[src/rtl/sm83_mcycle.sv]
// sm83_mcycle: machine-cycle bus sequencer for the sm83 core.
//
// Turns a single-cycle request from the control unit into a T1..T4 external bus
// cycle, with wait states inserted between T2 and T3. The wait states come from
// a static per-request count (wait_cfg, saturated to WAIT_MAX) and from ext_ready.
//
// Optional feature: define SM83_MCYCLE_TIMEOUT_EN to bound ready-stall waits to
// TIMEOUT_CYCLES. A timed-out read returns all-ones, and bus_err is flagged in T4.
// Without the macro, waits are unbounded and bus_err is constant 0.
//
// Ports:
//   clk, n_reset             clock, asynchronous active-low reset
//   start, mread, mwrite     request strobe and command (sampled in IDLE and T4)
//   ain, din, wait_cfg       request address, write data, static wait count
//   dout                     read-data latch
//   busy, done, bus_err      status (done/bus_err only during T4)
//   t1, t2, t3, t4, tw       one-hot T-state indicators
//   ext_adr, ext_dout        external address / write data
//   ext_din, ext_ready       external read data / ready (low = wait)
//   p_rd, n_rd, p_wr, n_wr   registered read/write strobes, true and complement
module sm83_mcycle #(
  parameter int unsigned ADR_WIDTH      = 16,
  parameter int unsigned WORD_SIZE      = 8,
  parameter int unsigned WAIT_MAX       = 3,
  parameter int unsigned TIMEOUT_CYCLES = 64,
  localparam int unsigned WW            = (WAIT_MAX < 1) ? 1 : $clog2(WAIT_MAX + 1)
) (
  input  logic                 clk,
  input  logic                 n_reset,
  input  logic                 start,
  input  logic                 mread,
  input  logic                 mwrite,
  input  logic [ADR_WIDTH-1:0] ain,
  input  logic [WORD_SIZE-1:0] din,
  input  logic [WW-1:0]        wait_cfg,
  output logic [WORD_SIZE-1:0] dout,
  output logic                 busy,
  output logic                 done,
  output logic                 bus_err,
  output logic                 t1,
  output logic                 t2,
  output logic                 t3,
  output logic                 t4,
  output logic                 tw,
  output logic [ADR_WIDTH-1:0] ext_adr,
  output logic [WORD_SIZE-1:0] ext_dout,
  input  logic [WORD_SIZE-1:0] ext_din,
  input  logic                 ext_ready,
  output logic                 p_rd,
  output logic                 n_rd,
  output logic                 p_wr,
  output logic                 n_wr
);

  typedef enum logic [2:0] {StIdle, StT1, StT2, StTw, StT3, StT4} state_e;

  state_e               state_q, state_d;
  logic [WW-1:0]        wc_q, wc_d, wait_sat;
  logic                 cmd_rd_q, cmd_rd_d, cmd_wr_q, cmd_wr_d;
  logic                 accept;
  logic [ADR_WIDTH-1:0] ext_adr_q;
  logic [WORD_SIZE-1:0] ext_dout_q, dout_q, rd_data;

  // Next-cycle values of the registered outputs.
  logic t1_d, t2_d, t3_d, t4_d, tw_d, busy_d, done_d, bus_err_d, p_rd_d, p_wr_d;
  logic t1_q, t2_q, t3_q, t4_q, tw_q, busy_q, done_q, bus_err_q, p_rd_q, p_wr_q;
  logic n_rd_q, n_wr_q;

`ifdef SM83_MCYCLE_TIMEOUT_EN
  localparam int unsigned TOW = (TIMEOUT_CYCLES < 2) ? 1 : $clog2(TIMEOUT_CYCLES + 1);
  logic [TOW-1:0] to_cnt_q, to_cnt_d;
  logic           to_q, to_d;
`else
  logic [31:0] unused_timeout;
  assign unused_timeout = TIMEOUT_CYCLES;
`endif

  assign wait_sat = (32'(wait_cfg) > WAIT_MAX) ? WW'(WAIT_MAX) : wait_cfg;

  // State register, request latches and wait counters.
  always_ff @(posedge clk or negedge n_reset) begin
    if (!n_reset) begin
      state_q  <= StIdle;
      wc_q     <= '0;
      cmd_rd_q <= 1'b0;
      cmd_wr_q <= 1'b0;
`ifdef SM83_MCYCLE_TIMEOUT_EN
      to_cnt_q <= '0;
      to_q     <= 1'b0;
`endif
    end else begin
      state_q  <= state_d;
      wc_q     <= wc_d;
      cmd_rd_q <= cmd_rd_d;
      cmd_wr_q <= cmd_wr_d;
`ifdef SM83_MCYCLE_TIMEOUT_EN
      to_cnt_q <= to_cnt_d;
      to_q     <= to_d;
`endif
    end
  end

  // Next-state logic.
  always_comb begin
    state_d  = state_q;
    wc_d     = wc_q;
    cmd_rd_d = cmd_rd_q;
    cmd_wr_d = cmd_wr_q;
    accept   = 1'b0;
`ifdef SM83_MCYCLE_TIMEOUT_EN
    to_cnt_d = to_cnt_q;
    to_d     = to_q;
`endif
    unique case (state_q)
      StIdle: begin
        if (start) begin
          state_d = StT1;
          accept  = 1'b1;
        end
      end
      StT1: begin
        state_d = StT2;
`ifdef SM83_MCYCLE_TIMEOUT_EN
        to_cnt_d = '0;
`endif
      end
      StT2, StTw: begin
        // Static waits drain first; ext_ready only matters once wc is zero.
        if (wc_q != '0) begin
          wc_d    = wc_q - WW'(1);
          state_d = StTw;
        end else if (!ext_ready) begin
          state_d = StTw;
`ifdef SM83_MCYCLE_TIMEOUT_EN
          // Only TW cycles stalled on ready count toward the limit.
          if (state_q == StTw) begin
            to_cnt_d = to_cnt_q + TOW'(1);
            if (to_cnt_q == TOW'(TIMEOUT_CYCLES - 1)) begin
              state_d = StT3;
              to_d    = 1'b1;
            end
          end
`endif
        end else begin
          state_d = StT3;
        end
      end
      StT3: state_d = StT4;
      StT4: begin
        if (start) begin
          state_d = StT1;
          accept  = 1'b1;
        end else begin
          state_d = StIdle;
        end
      end
      default: state_d = StIdle;
    endcase

    if (accept) begin
      wc_d     = wait_sat;
      // Write wins when both are requested; neither means an internal cycle.
      cmd_wr_d = mwrite;
      cmd_rd_d = mread & ~mwrite;
`ifdef SM83_MCYCLE_TIMEOUT_EN
      to_d     = 1'b0;
`endif
    end
  end

  // Output decode of the next state; registered below so strobes never glitch.
  always_comb begin
    t1_d   = (state_d == StT1);
    t2_d   = (state_d == StT2);
    tw_d   = (state_d == StTw);
    t3_d   = (state_d == StT3);
    t4_d   = (state_d == StT4);
    busy_d = (state_d != StIdle);
    done_d = (state_d == StT4);
    p_rd_d = cmd_rd_d & (state_d inside {StT1, StT2, StTw, StT3});
    p_wr_d = cmd_wr_d & (state_d inside {StT2, StTw, StT3});
`ifdef SM83_MCYCLE_TIMEOUT_EN
    bus_err_d = (state_d == StT4) & to_d;
`else
    bus_err_d = 1'b0;
`endif
  end

`ifdef SM83_MCYCLE_TIMEOUT_EN
  assign rd_data = to_q ? '1 : ext_din;
`else
  assign rd_data = ext_din;
`endif

  // Registered outputs and data path.
  always_ff @(posedge clk or negedge n_reset) begin
    if (!n_reset) begin
      t1_q       <= 1'b0;
      t2_q       <= 1'b0;
      t3_q       <= 1'b0;
      t4_q       <= 1'b0;
      tw_q       <= 1'b0;
      busy_q     <= 1'b0;
      done_q     <= 1'b0;
      bus_err_q  <= 1'b0;
      p_rd_q     <= 1'b0;
      n_rd_q     <= 1'b1;
      p_wr_q     <= 1'b0;
      n_wr_q     <= 1'b1;
      ext_adr_q  <= '0;
      ext_dout_q <= '0;
      dout_q     <= '0;
    end else begin
      t1_q      <= t1_d;
      t2_q      <= t2_d;
      t3_q      <= t3_d;
      t4_q      <= t4_d;
      tw_q      <= tw_d;
      busy_q    <= busy_d;
      done_q    <= done_d;
      bus_err_q <= bus_err_d;
      p_rd_q    <= p_rd_d;
      n_rd_q    <= ~p_rd_d;
      p_wr_q    <= p_wr_d;
      n_wr_q    <= ~p_wr_d;
      if (accept) begin
        ext_adr_q  <= ain;
        ext_dout_q <= din;
      end
      if (state_q == StT3 && cmd_rd_q) begin
        dout_q <= rd_data;
      end
    end
  end

  assign t1       = t1_q;
  assign t2       = t2_q;
  assign t3       = t3_q;
  assign t4       = t4_q;
  assign tw       = tw_q;
  assign busy     = busy_q;
  assign done     = done_q;
  assign bus_err  = bus_err_q;
  assign p_rd     = p_rd_q;
  assign n_rd     = n_rd_q;
  assign p_wr     = p_wr_q;
  assign n_wr     = n_wr_q;
  assign ext_adr  = ext_adr_q;
  assign ext_dout = ext_dout_q;
  assign dout     = dout_q;

endmodule
[config.mk]
export PLATFORM = asap7
export DESIGN_NAME = sm83_mcycle
export DESIGN_NICKNAME = d
export VERILOG_FILES = /design/src/rtl/sm83_mcycle.sv
export SDC_FILE = /design/constraint.sdc
export NUM_CORES = 1
export LEC_CHECK = 0
export BUFFER_PORTS_ARGS = -buffer_cell BUFx2_ASAP7_75t_R
export CORE_ASPECT_RATIO = 0.8
export CORE_MARGIN = 1
export CORE_UTILIZATION = 51
export CORNER = BC
export CTS_CLUSTER_SIZE = 12
export DETAILED_ROUTE_END_ITERATION = 10
export PLACE_DENSITY_LB_ADDON = 0.3
export SLEW_MARGIN = 15
export SYNTH_ARGS = -nofsm -noshare
export SYNTH_HDL_FRONTEND = slang
export SYNTH_SLANG_ARGS = --single-unit
[constraint.sdc]
# times in ps, capacitances in fF
create_clock -name clk -period 190 [get_ports clk]
set_input_delay 28.5 -clock clk [delete_from_list [all_inputs] [get_ports clk]]
set_output_delay 28.5 -clock clk [all_outputs]
set_load 10 [all_outputs]
Word level (Yosys, flattened, before mapping)
Index checks and enable logic that the tools add are counted. W data, S select, Z words.

Add/sub/neg operators: 1. $mul: 0. Divide/modulo/power cells: 0. $lt $le $gt $ge: 0. Equal/unequal tests: 10. Shift-type cells: 0. Mux-type cells: 12. Bitwise gates (word level): 6. Reductions and logical operators: 11.

Operators by type and width (count): $pmux W3 S5 (1); $eq A3 B2 Y1 const B (4); $eq A3 B3 Y1 const B (4); $mux W3 (3); $eq A3 B1 Y1 const B (2); $mux W2 (3); $reduce_bool A2 Y1 (3); $reduce_bool A3 Y1 (2); $mux W1 (5); $reduce_bool A4 Y1 (1); $reduce_or A2 Y1 (2); $and A1 B1 Y1 (3); $logic_not A3 Y1 (1); $not A1 Y1 (3); $reduce_and A2 Y1 (1); $sub A2 B1 Y2 const B (1); $logic_and A1 B1 Y1 (1).

Bits in registers: 49. Latch bits: 0. Bits in writable memories: 0. ROM bits: 0. Input port bits: 40. Output and inout port bits: 44. Word-level logic and storage cells: 57. Memories kept: 0.

Depth between registers and ports, before layout
Gate-level depths: netlist of run 1.

Depth in word-level cells: 7. Gate-level depth with buffers: 6. Depth with buffers taken out: 4.

Worst setup path before layout of run 1
No wires, ideal clock.

Kind: flip-flop to flip-flop. Start point: reg state_q[2]. End point: reg wc_q[0]. Library setup time: 14.7 ps. Arrival: 143.8 ps. Required time: 175.3 ps. Setup slack: 31.5 ps. Cell stages (with the launch flop): 7. Path buffers: 3. Period minus slack after synthesis: 158.5 ps. Cell sequence: DFFASRHQNx1 > BUFx6f > XNOR2x1 > BUFx6f > BUFx12f > NAND3x1 > OA31x2.

Cells in the longest elaborated chain, start to end: 5. Elaborated cells on any way between the ends: 11. Those cells by class: eq/ne: 3; mux: 2; reduce/logical: 6.

Ends and longest elaborated chain: from (decl) (line 57) `state_e state_q, state_d;`; from (signal assigned) (line 83) `state_q <= StIdle;`; from (signal assigned) (line 92) `state_q <= state_d;`; $eq A3 B3 Y1 or $logic_not A3 Y1 (tied branches) (line 114) `unique case (state_q)`; $reduce_or A2 Y1 (no source line); $mux W1; $reduce_bool A2 Y1 (no source line); $reduce_and A2 Y1 (no source line); to (signal assigned) (line 93) `wc_q <= wc_d;`; to (decl) (line 58) `logic [WW-1:0] wc_q, wc_d, wait_sat;`.

Parallel ways exist; a longest one is shown, timed or not. A chain may end at the register's enable or synchronous reset.

Worst setup path after layout of run 1
Start point: reg state_q[0]. End point: reg p_rd_q, in the netlist p_rd.

Cells in the longest elaborated chain, start to end: 6. Elaborated cells on any way between the ends: 18. Those cells by class: eq/ne: 9; mux: 4; bitwise: 1; reduce/logical: 4.

Ends and longest elaborated chain: $eq A3 B2 Y1 (line 114); $reduce_or A2 Y1 (line 114); $pmux W3 S5 (line 114); $eq A3 B1 Y1 (tied with other cells) (line 180) `p_rd_d = cmd_rd_d & (state_d inside {StT1, StT2, StTw, StT3});`; $reduce_bool A4 Y1 (line 180); $and A1 B1 Y1 (*) (line 180); via p_rd_d (line 65) `logic t1_d, t2_d, t3_d, t4_d, tw_d, busy_d, done_d, bus_err_d, p_rd_d, p_wr_d;`; to (signal assigned) (line 222) `p_rd_q <= p_rd_d;`; to (decl) (line 66) `logic t1_q, t2_q, t3_q, t4_q, tw_q, busy_q, done_q, bus_err_q, p_rd_q, p_wr_q;`.

The timed path passes the listed nets; every way through them passes the cells marked *.

==> results of run 1 <==
[state kept, by name (all words and copies together), names as in the netlist, 2 cells and up]
signal,flops
ext_adr,16
dout,8
ext_dout,8
state_q,3
wc_q,2
[layer usage]
layer / routed length, µm / up-vias / GRT usage
M5: 52 / 0 / 0.0455
M3: 297 / 192 / 0.158
M4: 74 / 64 / 0.0308
M6: 0 / 0 / 0
M1: - / 895 / -
M7: 0 / - / 0
M2: 235 / 1251 / 0.177
[kinds of logic after synthesis]
logic type             share of synthesized area
AO/OA/AOI/OAI                              0.142
XOR/XNOR                                 0.00546
buffers and inverters                      0.126
flip-flops                                 0.580
other                                    0.00273
AND/OR/NAND/NOR                            0.143
[worst reg2reg max path: stages, from the launching register on]
cell	delay (ps)
DFFASRHQNx1	58
XNOR2x1	24
BUFx3	31
AND4x1	37
AO21x1	15
[cell type report]
cell class | count | area [µm²]
Sequential cell | 49 | 18.6
Fill cell | 342 | 17.4
Multi-Input combinational cell | 93 | 9.33
Timing Repair Buffer | 100 | 7.46
Inverter | 53 | 2.35
Tie cell | 50 | 2.19
Tap cell | 50 | 1.46
Clock buffer | 5 | 0.365
Clock inverter | 3 | 0.248
[how the worst max path moves through the flow]
stage / start / to / slack (ps) / cells after the start
floorplan: state_q[2]$_DFF_PN0_ / wc_q[0]$_DFFE_PN0P_ / 31 / 6
global placement: state_q[0]$_DFF_PN0_ / p_rd$_DFF_PN0_ / 19 / 4
detailed placement: state_q[0]$_DFF_PN0_ / p_rd$_DFF_PN0_ / 17 / 4
CTS: state_q[0]$_DFF_PN0_ / p_rd$_DFF_PN0_ / 10 / 4
global route: state_q[0]$_DFF_PN0_ / p_rd$_DFF_PN0_ / 1 / 4
finish: state_q[0]$_DFF_PN0_ / p_rd$_DFF_PN0_ / 13 / 4
[power by group]
part           internal (mW)  switching [mW]  total [mW]
combinational          0.488            1.00        1.49
clock                 0.0473           0.132       0.179
sequential             0.637          0.0685       0.705
total                   1.17            1.20        2.37
[Yosys cell counts, types with 2 or more instances]
library cell,number
AND4x1,3
OR4x1,9
AND3x1,25
AO21x1,13
OA21x2,12
DFFASRHQNx1,49
INVx1,52
AO21x2,15
BUFx6f,4
BUFx2,8
OA31x2,2
NAND2x1,2
BUFx3,3
OR2x2,2
[stage by stage]
stage          instances  cell area [µm²]  setup WS (ps)
6_report             403             42.0           12.7
5_1_grt              403             42.0           1.03
4_1_cts              400             41.8           10.3
3_5_place_dp         385             40.6           17.1
3_3_place_gp         385             40.6           19.2
2_1_floorplan        261             34.1           31.5
[repair_timing]
action	in CTS	in global routing
endpoints found under the setup margin	0	0
hold buffers	7	3
hold endpoints to repair	19	3
resized for setup	0	0
==> impl_metrics.env, run 1 <==
export IMPL_status="finished, final reports clean"
export IMPL_cp_slowest_cell="DFFASRHQNx1"
export IMPL_crit_chain="XNOR2x1 -> BUFx3 -> AND4x1 -> AO21x1"
export IMPL_p_leak_nw=18.3
export IMPL_detail_route_wl_per_cell_um=1.64
export IMPL_rsz0062_at_grt="false"
export IMPL_fmaxAchievable_mhz=5640
export IMPL_yosysSeqAreaShare=0.580
export IMPL_period_share=0.933
export IMPL_cpPeakStageDelay_ps=58
export IMPL_cp_data_arrival_time_ps=207
export IMPL_worst_slew_pin_slew_ps=65.9
export IMPL_clock_skew_ps=4.64
export IMPL_yosysTopAreaCell="DFFASRHQNx1"
export IMPL_cts_tree="built"
export IMPL_async_flop_share=1.00
export IMPL_grt_max_degree=29
export IMPL_crit_fanout=28
export IMPL_drive_gt1_frac=0.408
export IMPL_core_area_um2=59.4
export IMPL_final_cell_mix="BUFx2, INVx1, DFFASRHQNx1, TIEHIx1, AND3x1"
export IMPL_final_max_slew_viol_count=0
export IMPL_dieArea_um2=98.7
export IMPL_maxCapViolCount=0
export IMPL_r2r_end="p_rd$_DFF_PN0_"
export IMPL_drt_total_wl_um=659
export IMPL_synth_area_um2=32.0
export IMPL_port_buffers=82
export IMPL_clkLatencyLatePin_ps=43
export IMPL_criticalPathCategory="reg2reg"
export IMPL_antenna_left=0
export IMPL_globalplace_congestion=0.554
export IMPL_r2r_slack_ps=13
export IMPL_grt_usage=0.0833
export IMPL_clock_tree_root_cell="BUFx2"
export IMPL_cts_buffer_depth=2
export IMPL_area_growth_pct=31.0
export IMPL_hp_start="ain[11]"
export IMPL_diodes=0
export IMPL_syn_inst=213
export IMPL_postCtsSetupRepairBufs=0
export IMPL_ys_ff_latch=49
export IMPL_cts_max_level=2
export IMPL_drc_errors=0
export IMPL_postLayoutCoreUtil=0.707
export IMPL_hold_violations=0
export IMPL_post_route_min_period_ps=177
export IMPL_power_mw=2.37
export IMPL_synth_top_area_share=0.580
export IMPL_floorplan_initialDensity=0.539
export IMPL_dpl_hpwl_um=499
export IMPL_peakVddDrop_uv=11700
export IMPL_r2r_cells=4
export IMPL_synth_ff_type="DFFASRHQNx1"
export IMPL_path_buf_inv=1
export IMPL_holdWs_ps=3.10
export IMPL_grt_pass1_vias=2311
export IMPL_setup_viol=0
export IMPL_finalSetupTns_ps=0
export IMPL_cts_buffers=5
export IMPL_dr_first_iter_drc_count=29
export IMPL_io_pin_count=84
export IMPL_die_x_um=10.9
export IMPL_synthTopCellsByArea="DFFASRHQNx1, INVx1, AND3x1"
export IMPL_path_clk_slew_ps=33
export IMPL_min_to="ext_adr[11]$_DFFE_PN0P_"
export IMPL_yosysWarnings=1
export IMPL_cts_sinks=49
export IMPL_cp_required_ps=220
export IMPL_startpoint_type="register"
export IMPL_powerDensity_nw_per_um2=56600
export IMPL_gr_total_overflow=0
export IMPL_die_y_um=9.09
export IMPL_crit_family="flip-flops"
export IMPL_synth_avg_cell_area_um2=0.150
export IMPL_min_path_type="in2reg"
export IMPL_rr_startpoint="state_q[0]$_DFF_PN0_"
export IMPL_hold_path_depth=3
export IMPL_drt_pass1_iterations=2
export IMPL_final_common_cell="BUFx2"
export IMPL_grt_pass1_wl_um=1030
export IMPL_nNetsFinal=392
export IMPL_rows=25
export IMPL_slew_headroom=0.794
export IMPL_ys_types=28
export IMPL_via_per_inst=5.96
export IMPL_vias=2402
export IMPL_end_kind="register"
Note: power is estimated with default switching activity, not from simulation.
==> inputs of run 2 (changes only) <==
Settings changed: BUFFER_PORTS_ARGS -buffer_cell BUFx2_ASAP7_75t_R to unset, CORE_UTILIZATION 51 to 62, DONT_BUFFER_PORTS set to 1.
==> run 2 against run 1 <==
Compared with the run above:
- clock-buffer cell count grew 3
- sequential power is essentially flat
- die area shrank 14%
- clock power shrank 7%
- total power shrank 6.3%
- non-clock buffer count shrank 57
- largest cell class unchanged
- highest routed layer unchanged
==> impl_metrics.env, run 2 (synthesis results as in run 1) <==
export IMPL_port_buffers=0
export IMPL_cp_required_ps=218
export IMPL_end_kind="register"
export IMPL_cpPeakStageDelay_ps=58
export IMPL_gr_total_overflow=0
export IMPL_cp_data_arrival_time_ps=208
export IMPL_dpl_hpwl_um=435
export IMPL_maxCapViolCount=0
export IMPL_cts_resized=0
export IMPL_vias=2234
export IMPL_worst_slew_pin_slew_ps=158
export IMPL_diodes=0
export IMPL_peakVddDrop_uv=19800
export IMPL_postCtsSetupRepairBufs=0
export IMPL_cts_sinks=49
export IMPL_grt_usage=0.0906
export IMPL_min_to="t3$_DFF_PN0_"
export IMPL_grt_max_degree=50
export IMPL_status="finished, final reports clean"
export IMPL_cp_slowest_cell="DFFASRHQNx1"
export IMPL_fin_area_um2=37.7
export IMPL_cts_buffers=5
export IMPL_p_leak_nw=15.7
export IMPL_use_m2=0.202
export IMPL_path_clk_slew_ps=28
export IMPL_crit_fanout=28
export IMPL_nNetsFinal=335
export IMPL_rsz0062_at_grt="false"
export IMPL_floorplan_initialDensity=0.645
export IMPL_final_common_cell="INVx1"
export IMPL_crit_chain="XNOR2x1 -> NAND2x2 -> OA21x2 -> BUFx2"
export IMPL_placed_cell_area_um2=34.6
export IMPL_die_x_um=10.0
export IMPL_startpoint_type="register"
export IMPL_rows=23
export IMPL_dieArea_um2=84.6
export IMPL_use_m4=0.0389
export IMPL_hold_path_depth=2
export IMPL_grtUsagem3=0.173
export IMPL_io_pin_count=84
export IMPL_clock_tree_root_cell="BUFx2"
export IMPL_hold_violations=0
export IMPL_criticalPathCategory="reg2reg"
export IMPL_r2r_cells=4
export IMPL_period_share=0.951
export IMPL_powerDensity_nw_per_um2=59000
export IMPL_post_route_min_period_ps=181
export IMPL_cts_max_level=2
export IMPL_final_max_slew_viol_count=0
export IMPL_drt_pass1_iterations=4
export IMPL_core_area_um2=49.6
export IMPL_rr_startpoint="state_q[0]$_DFF_PN0_"
export IMPL_drc_errors=0
export IMPL_grt_pass1_vias=2088
export IMPL_drive_gt1_frac=0.294
export IMPL_min_path_type="in2reg"
export IMPL_setup_viol=0
export IMPL_antenna_left=0
export IMPL_holdBufCountCts=31
export IMPL_detail_route_wl_per_cell_um=1.79
export IMPL_r2r_slack_ps=9
export IMPL_dr_first_iter_drc_count=32
export IMPL_drt_total_wl_um=611
export IMPL_power_mw=2.23
export IMPL_globalplace_congestion=0.528
export IMPL_grt_pass1_wl_um=962
export IMPL_cts_buffer_depth=2
export IMPL_largest_reg_flops=16
export IMPL_area_growth_pct=17.7
export IMPL_r2r_end="ext_dout[0]$_DFFE_PN0P_"
export IMPL_hp_start="ext_ready"
export IMPL_top_usage_layer="M2"
export IMPL_clkLatencyLatePin_ps=40
export IMPL_cts_tree="built"
export IMPL_clock_skew_ps=3.42
export IMPL_path_buf_inv=1
export IMPL_final_cell_mix="INVx1, DFFASRHQNx1, TIEHIx1"
export IMPL_crit_family="flip-flops"
export IMPL_finalSetupTns_ps=0
export IMPL_slew_headroom=0.507
export IMPL_via_per_inst=6.53
export IMPL_fmaxAchievable_mhz=5530
export IMPL_die_y_um=8.43
-- run 2: final cells by class --
cell class / instances / area, µm²
Sequential cell: 49 / 18.6
Fill cell: 248 / 11.9
Multi-Input combinational cell: 93 / 9.33
Timing Repair Buffer: 43 / 3.32
Inverter: 53 / 2.35
Tie cell: 50 / 2.19
Tap cell: 46 / 1.34
Clock buffer: 8 / 0.583
-- run 2: report_power, final --
part | internal (mW) | switching [mW] | total [mW]
Sequential | 0.637 | 0.0699 | 0.707
Clock | 0.0558 | 0.112 | 0.167
Combinational | 0.379 | 0.971 | 1.35
-- run 2: metrics by stage --
stage	hold slack (ps)	worst slack (ps)	std cells	utilization
after floorplan	2.71	31.5	261	-
after global placement	12.4	24.0	300	0.698
after detailed placement	11.8	22.0	300	0.698
after CTS	0.352	10.6	339	0.755
after global routing	0.127	4.67	342	0.759
final	2.88	9.28	342	0.759
-- run 2: layer usage --
layer	vias to the layer above	wire (µm)
M1	780	-
M2	1182	199
M3	216	283
M4	56	85
M5	0	43
M6	0	0
M7	-	0
-- run 2: worst max-delay path by stage --
| stage | from | to | depth (start not counted) |
|---|---|---|---|
| floorplan | state_q[2]$_DFF_PN0_ | wc_q[0]$_DFFE_PN0P_ | 6 |
| global placement | state_q[0]$_DFF_PN0_ | busy$_DFF_PN0_ | 4 |
| detailed placement | state_q[0]$_DFF_PN0_ | busy$_DFF_PN0_ | 4 |
| CTS | state_q[0]$_DFF_PN0_ | ext_dout[0]$_DFFE_PN0P_ | 4 |
| global route | state_q[0]$_DFF_PN0_ | ext_dout[0]$_DFFE_PN0P_ | 4 |
| finish | state_q[0]$_DFF_PN0_ | ext_dout[0]$_DFFE_PN0P_ | 4 |
==> inputs of run 3 (changes only) <==
Settings changed: CELL_PAD_IN_SITES_DETAIL_PLACEMENT set to 1, CELL_PAD_IN_SITES_GLOBAL_PLACEMENT set to 2, CORE_UTILIZATION 62 to 40.
==> run 3 against run 2 <==
Compared with the run above:
- hold slack improved by 0.51 ps
- highest routed layer unchanged
- critical path depth did not move
- clock skew up 0.59 ps
- global-route usage down 2.4 points
- largest cell class unchanged
- die area grew 42%
==> impl_metrics.env, run 3 (synthesis results as in run 1) <==
export IMPL_gr_total_overflow=0
export IMPL_powerDensity_nw_per_um2=58700
export IMPL_die_y_um=10.0
export IMPL_diodes=0
export IMPL_crit_fanout=28
export IMPL_min_path_type="in2reg"
export IMPL_final_common_cell="INVx1"
export IMPL_cp_slowest_cell="DFFASRHQNx1"
export IMPL_fill_cells=534
export IMPL_path_clk_slew_ps=30
export IMPL_globalplace_congestion=0.523
export IMPL_worst_slew_pin_slew_ps=157
export IMPL_clkLatencyLatePin_ps=41
export IMPL_detail_route_wl_per_cell_um=1.80
export IMPL_cpPeakStageDelay_ps=58
export IMPL_final_max_slew_viol_count=0
export IMPL_crit_chain="XNOR2x1 -> BUFx6f -> NAND3x1 -> OA31x2"
export IMPL_drc_errors=0
export IMPL_io_pin_count=84
export IMPL_rsz0062_at_grt="false"
export IMPL_r2r_slack_ps=11
export IMPL_area_growth_pct=18.4
export IMPL_drt_pass1_iterations=2
export IMPL_dpl_hpwl_um=462
export IMPL_maxCapViolCount=0
export IMPL_m4_length_um=75
export IMPL_cts_resized=0
export IMPL_clock_skew_ps=4.01
export IMPL_min_to="t3$_DFF_PN0_"
export IMPL_dieArea_um2=120
export IMPL_grt_usage=0.0665
export IMPL_rows=29
export IMPL_clock_tree_root_cell="BUFx2"
export IMPL_cp_required_ps=219
export IMPL_holdBufCountCts=33
export IMPL_largest_reg_flops=16
export IMPL_floorplan_initialDensity=0.412
export IMPL_grt_pass1_vias=2070
export IMPL_p_leak_nw=15.8
export IMPL_cts_sinks=49
export IMPL_period_share=0.945
export IMPL_setup_viol=0
export IMPL_grt_max_degree=50
export IMPL_vias=2128
export IMPL_criticalPathCategory="reg2reg"
export IMPL_die_x_um=12.0
export IMPL_r2r_end="wc_q[0]$_DFFE_PN0P_"
export IMPL_slew_headroom=0.509
export IMPL_end_kind="register"
export IMPL_hold_path_depth=2
export IMPL_cts_buffers=5
export IMPL_cts_max_level=2
export IMPL_cp_data_arrival_time_ps=208
export IMPL_hold_violations=0
export IMPL_via_per_inst=6.05
export IMPL_peakVddDrop_uv=11800
export IMPL_finalSetupTns_ps=0
export IMPL_route_m3_wl_um=259
export IMPL_fmaxAchievable_mhz=5570
export IMPL_postLayoutCoreUtil=0.488
export IMPL_holdWs_ps=3.39
export IMPL_drt_total_wl_um=632
export IMPL_port_buffers=0
export IMPL_rr_startpoint="state_q[0]$_DFF_PN0_"
export IMPL_post_route_min_period_ps=179
export IMPL_startpoint_type="register"
export IMPL_antenna_left=0
export IMPL_postCtsSetupRepairBufs=0
export IMPL_power_mw=2.23
export IMPL_dr_first_iter_drc_count=27
export IMPL_drive_gt1_frac=0.289
export IMPL_hp_start="ext_ready"
export IMPL_grt_pass1_wl_um=1010
export IMPL_nNetsFinal=333
export IMPL_r2r_cells=4
export IMPL_cts_tree="built"
export IMPL_status="finished, final reports clean"
export IMPL_core_area_um2=77.8
export IMPL_cts_buffer_depth=2
export IMPL_final_cell_mix="INVx1, DFFASRHQNx1, TIEHIx1"
export IMPL_drt_m2_wl_um=246
run 3: cell types whose count changed in the layout (fill, tap and decap cells not counted), sizes merged:
| cell | delta |
|---|---|
| BUF | -2 |
run 3: routing by layer:
metal	global-route usage	vias up	part of all wire
M6	0	0	0
M3	0.116	146	0.41
M2	0.146	1147	0.39
M7	0	-	0
M4	0.0354	58	0.12
M5	0.0327	0	0.079
M1	-	777	-
run 3: area by class of cell:
cell class                      count  area (µm²)  area share
Clock buffer                        8       0.583      0.0154
Inverter                           53        2.35      0.0619
Multi-Input combinational cell     93        9.33       0.246
Sequential cell                    49        18.6       0.490
Tap cell                           58        1.69      0.0446
Tie cell                           50        2.19      0.0576
Timing Repair Buffer               41        3.22      0.0849
run 3: per-stage QoR:
step                setup WS [ps]  area [µm²]  instances
detailed placement           26.9        34.9        311
global placement             29.8        34.9        311
floorplan                    31.5        34.1        261
finish                       10.5        37.9        352
CTS                          13.5        37.9        352
global route                 6.54        37.9        352
run 3: power by group:
part	switching, mW	internal [mW]
logic	0.970	0.380
clock network	0.115	0.0558
registers	0.0679	0.637
total	1.15	1.07
run 3: worst max-delay path: cells and delay by family, from the launching register on:
family / cells / cell delay (ps)
buffers and inverters: 1 / 21
and+or+nand+nor: 1 / 24
xor gates and xnor gates: 1 / 28
DFF: 1 / 58
AOI/OAI and AO/OA: 1 / 24
run 3: worst max-delay path by stage:
stage                                     from                     end  slack, ps
after floorplan           state_q[2]$_DFF_PN0_     wc_q[0]$_DFFE_PN0P_         31
after global placement    state_q[0]$_DFF_PN0_      cmd_rd_q$_DFF_PN0_         30
after detailed placement  state_q[0]$_DFF_PN0_  ext_adr[3]$_DFFE_PN0P_         27
after CTS                 state_q[0]$_DFF_PN0_  ext_adr[7]$_DFFE_PN0P_         13
after global routing      state_q[0]$_DFF_PN0_     wc_q[0]$_DFFE_PN0P_          7
final                     state_q[0]$_DFF_PN0_     wc_q[0]$_DFFE_PN0P_         11
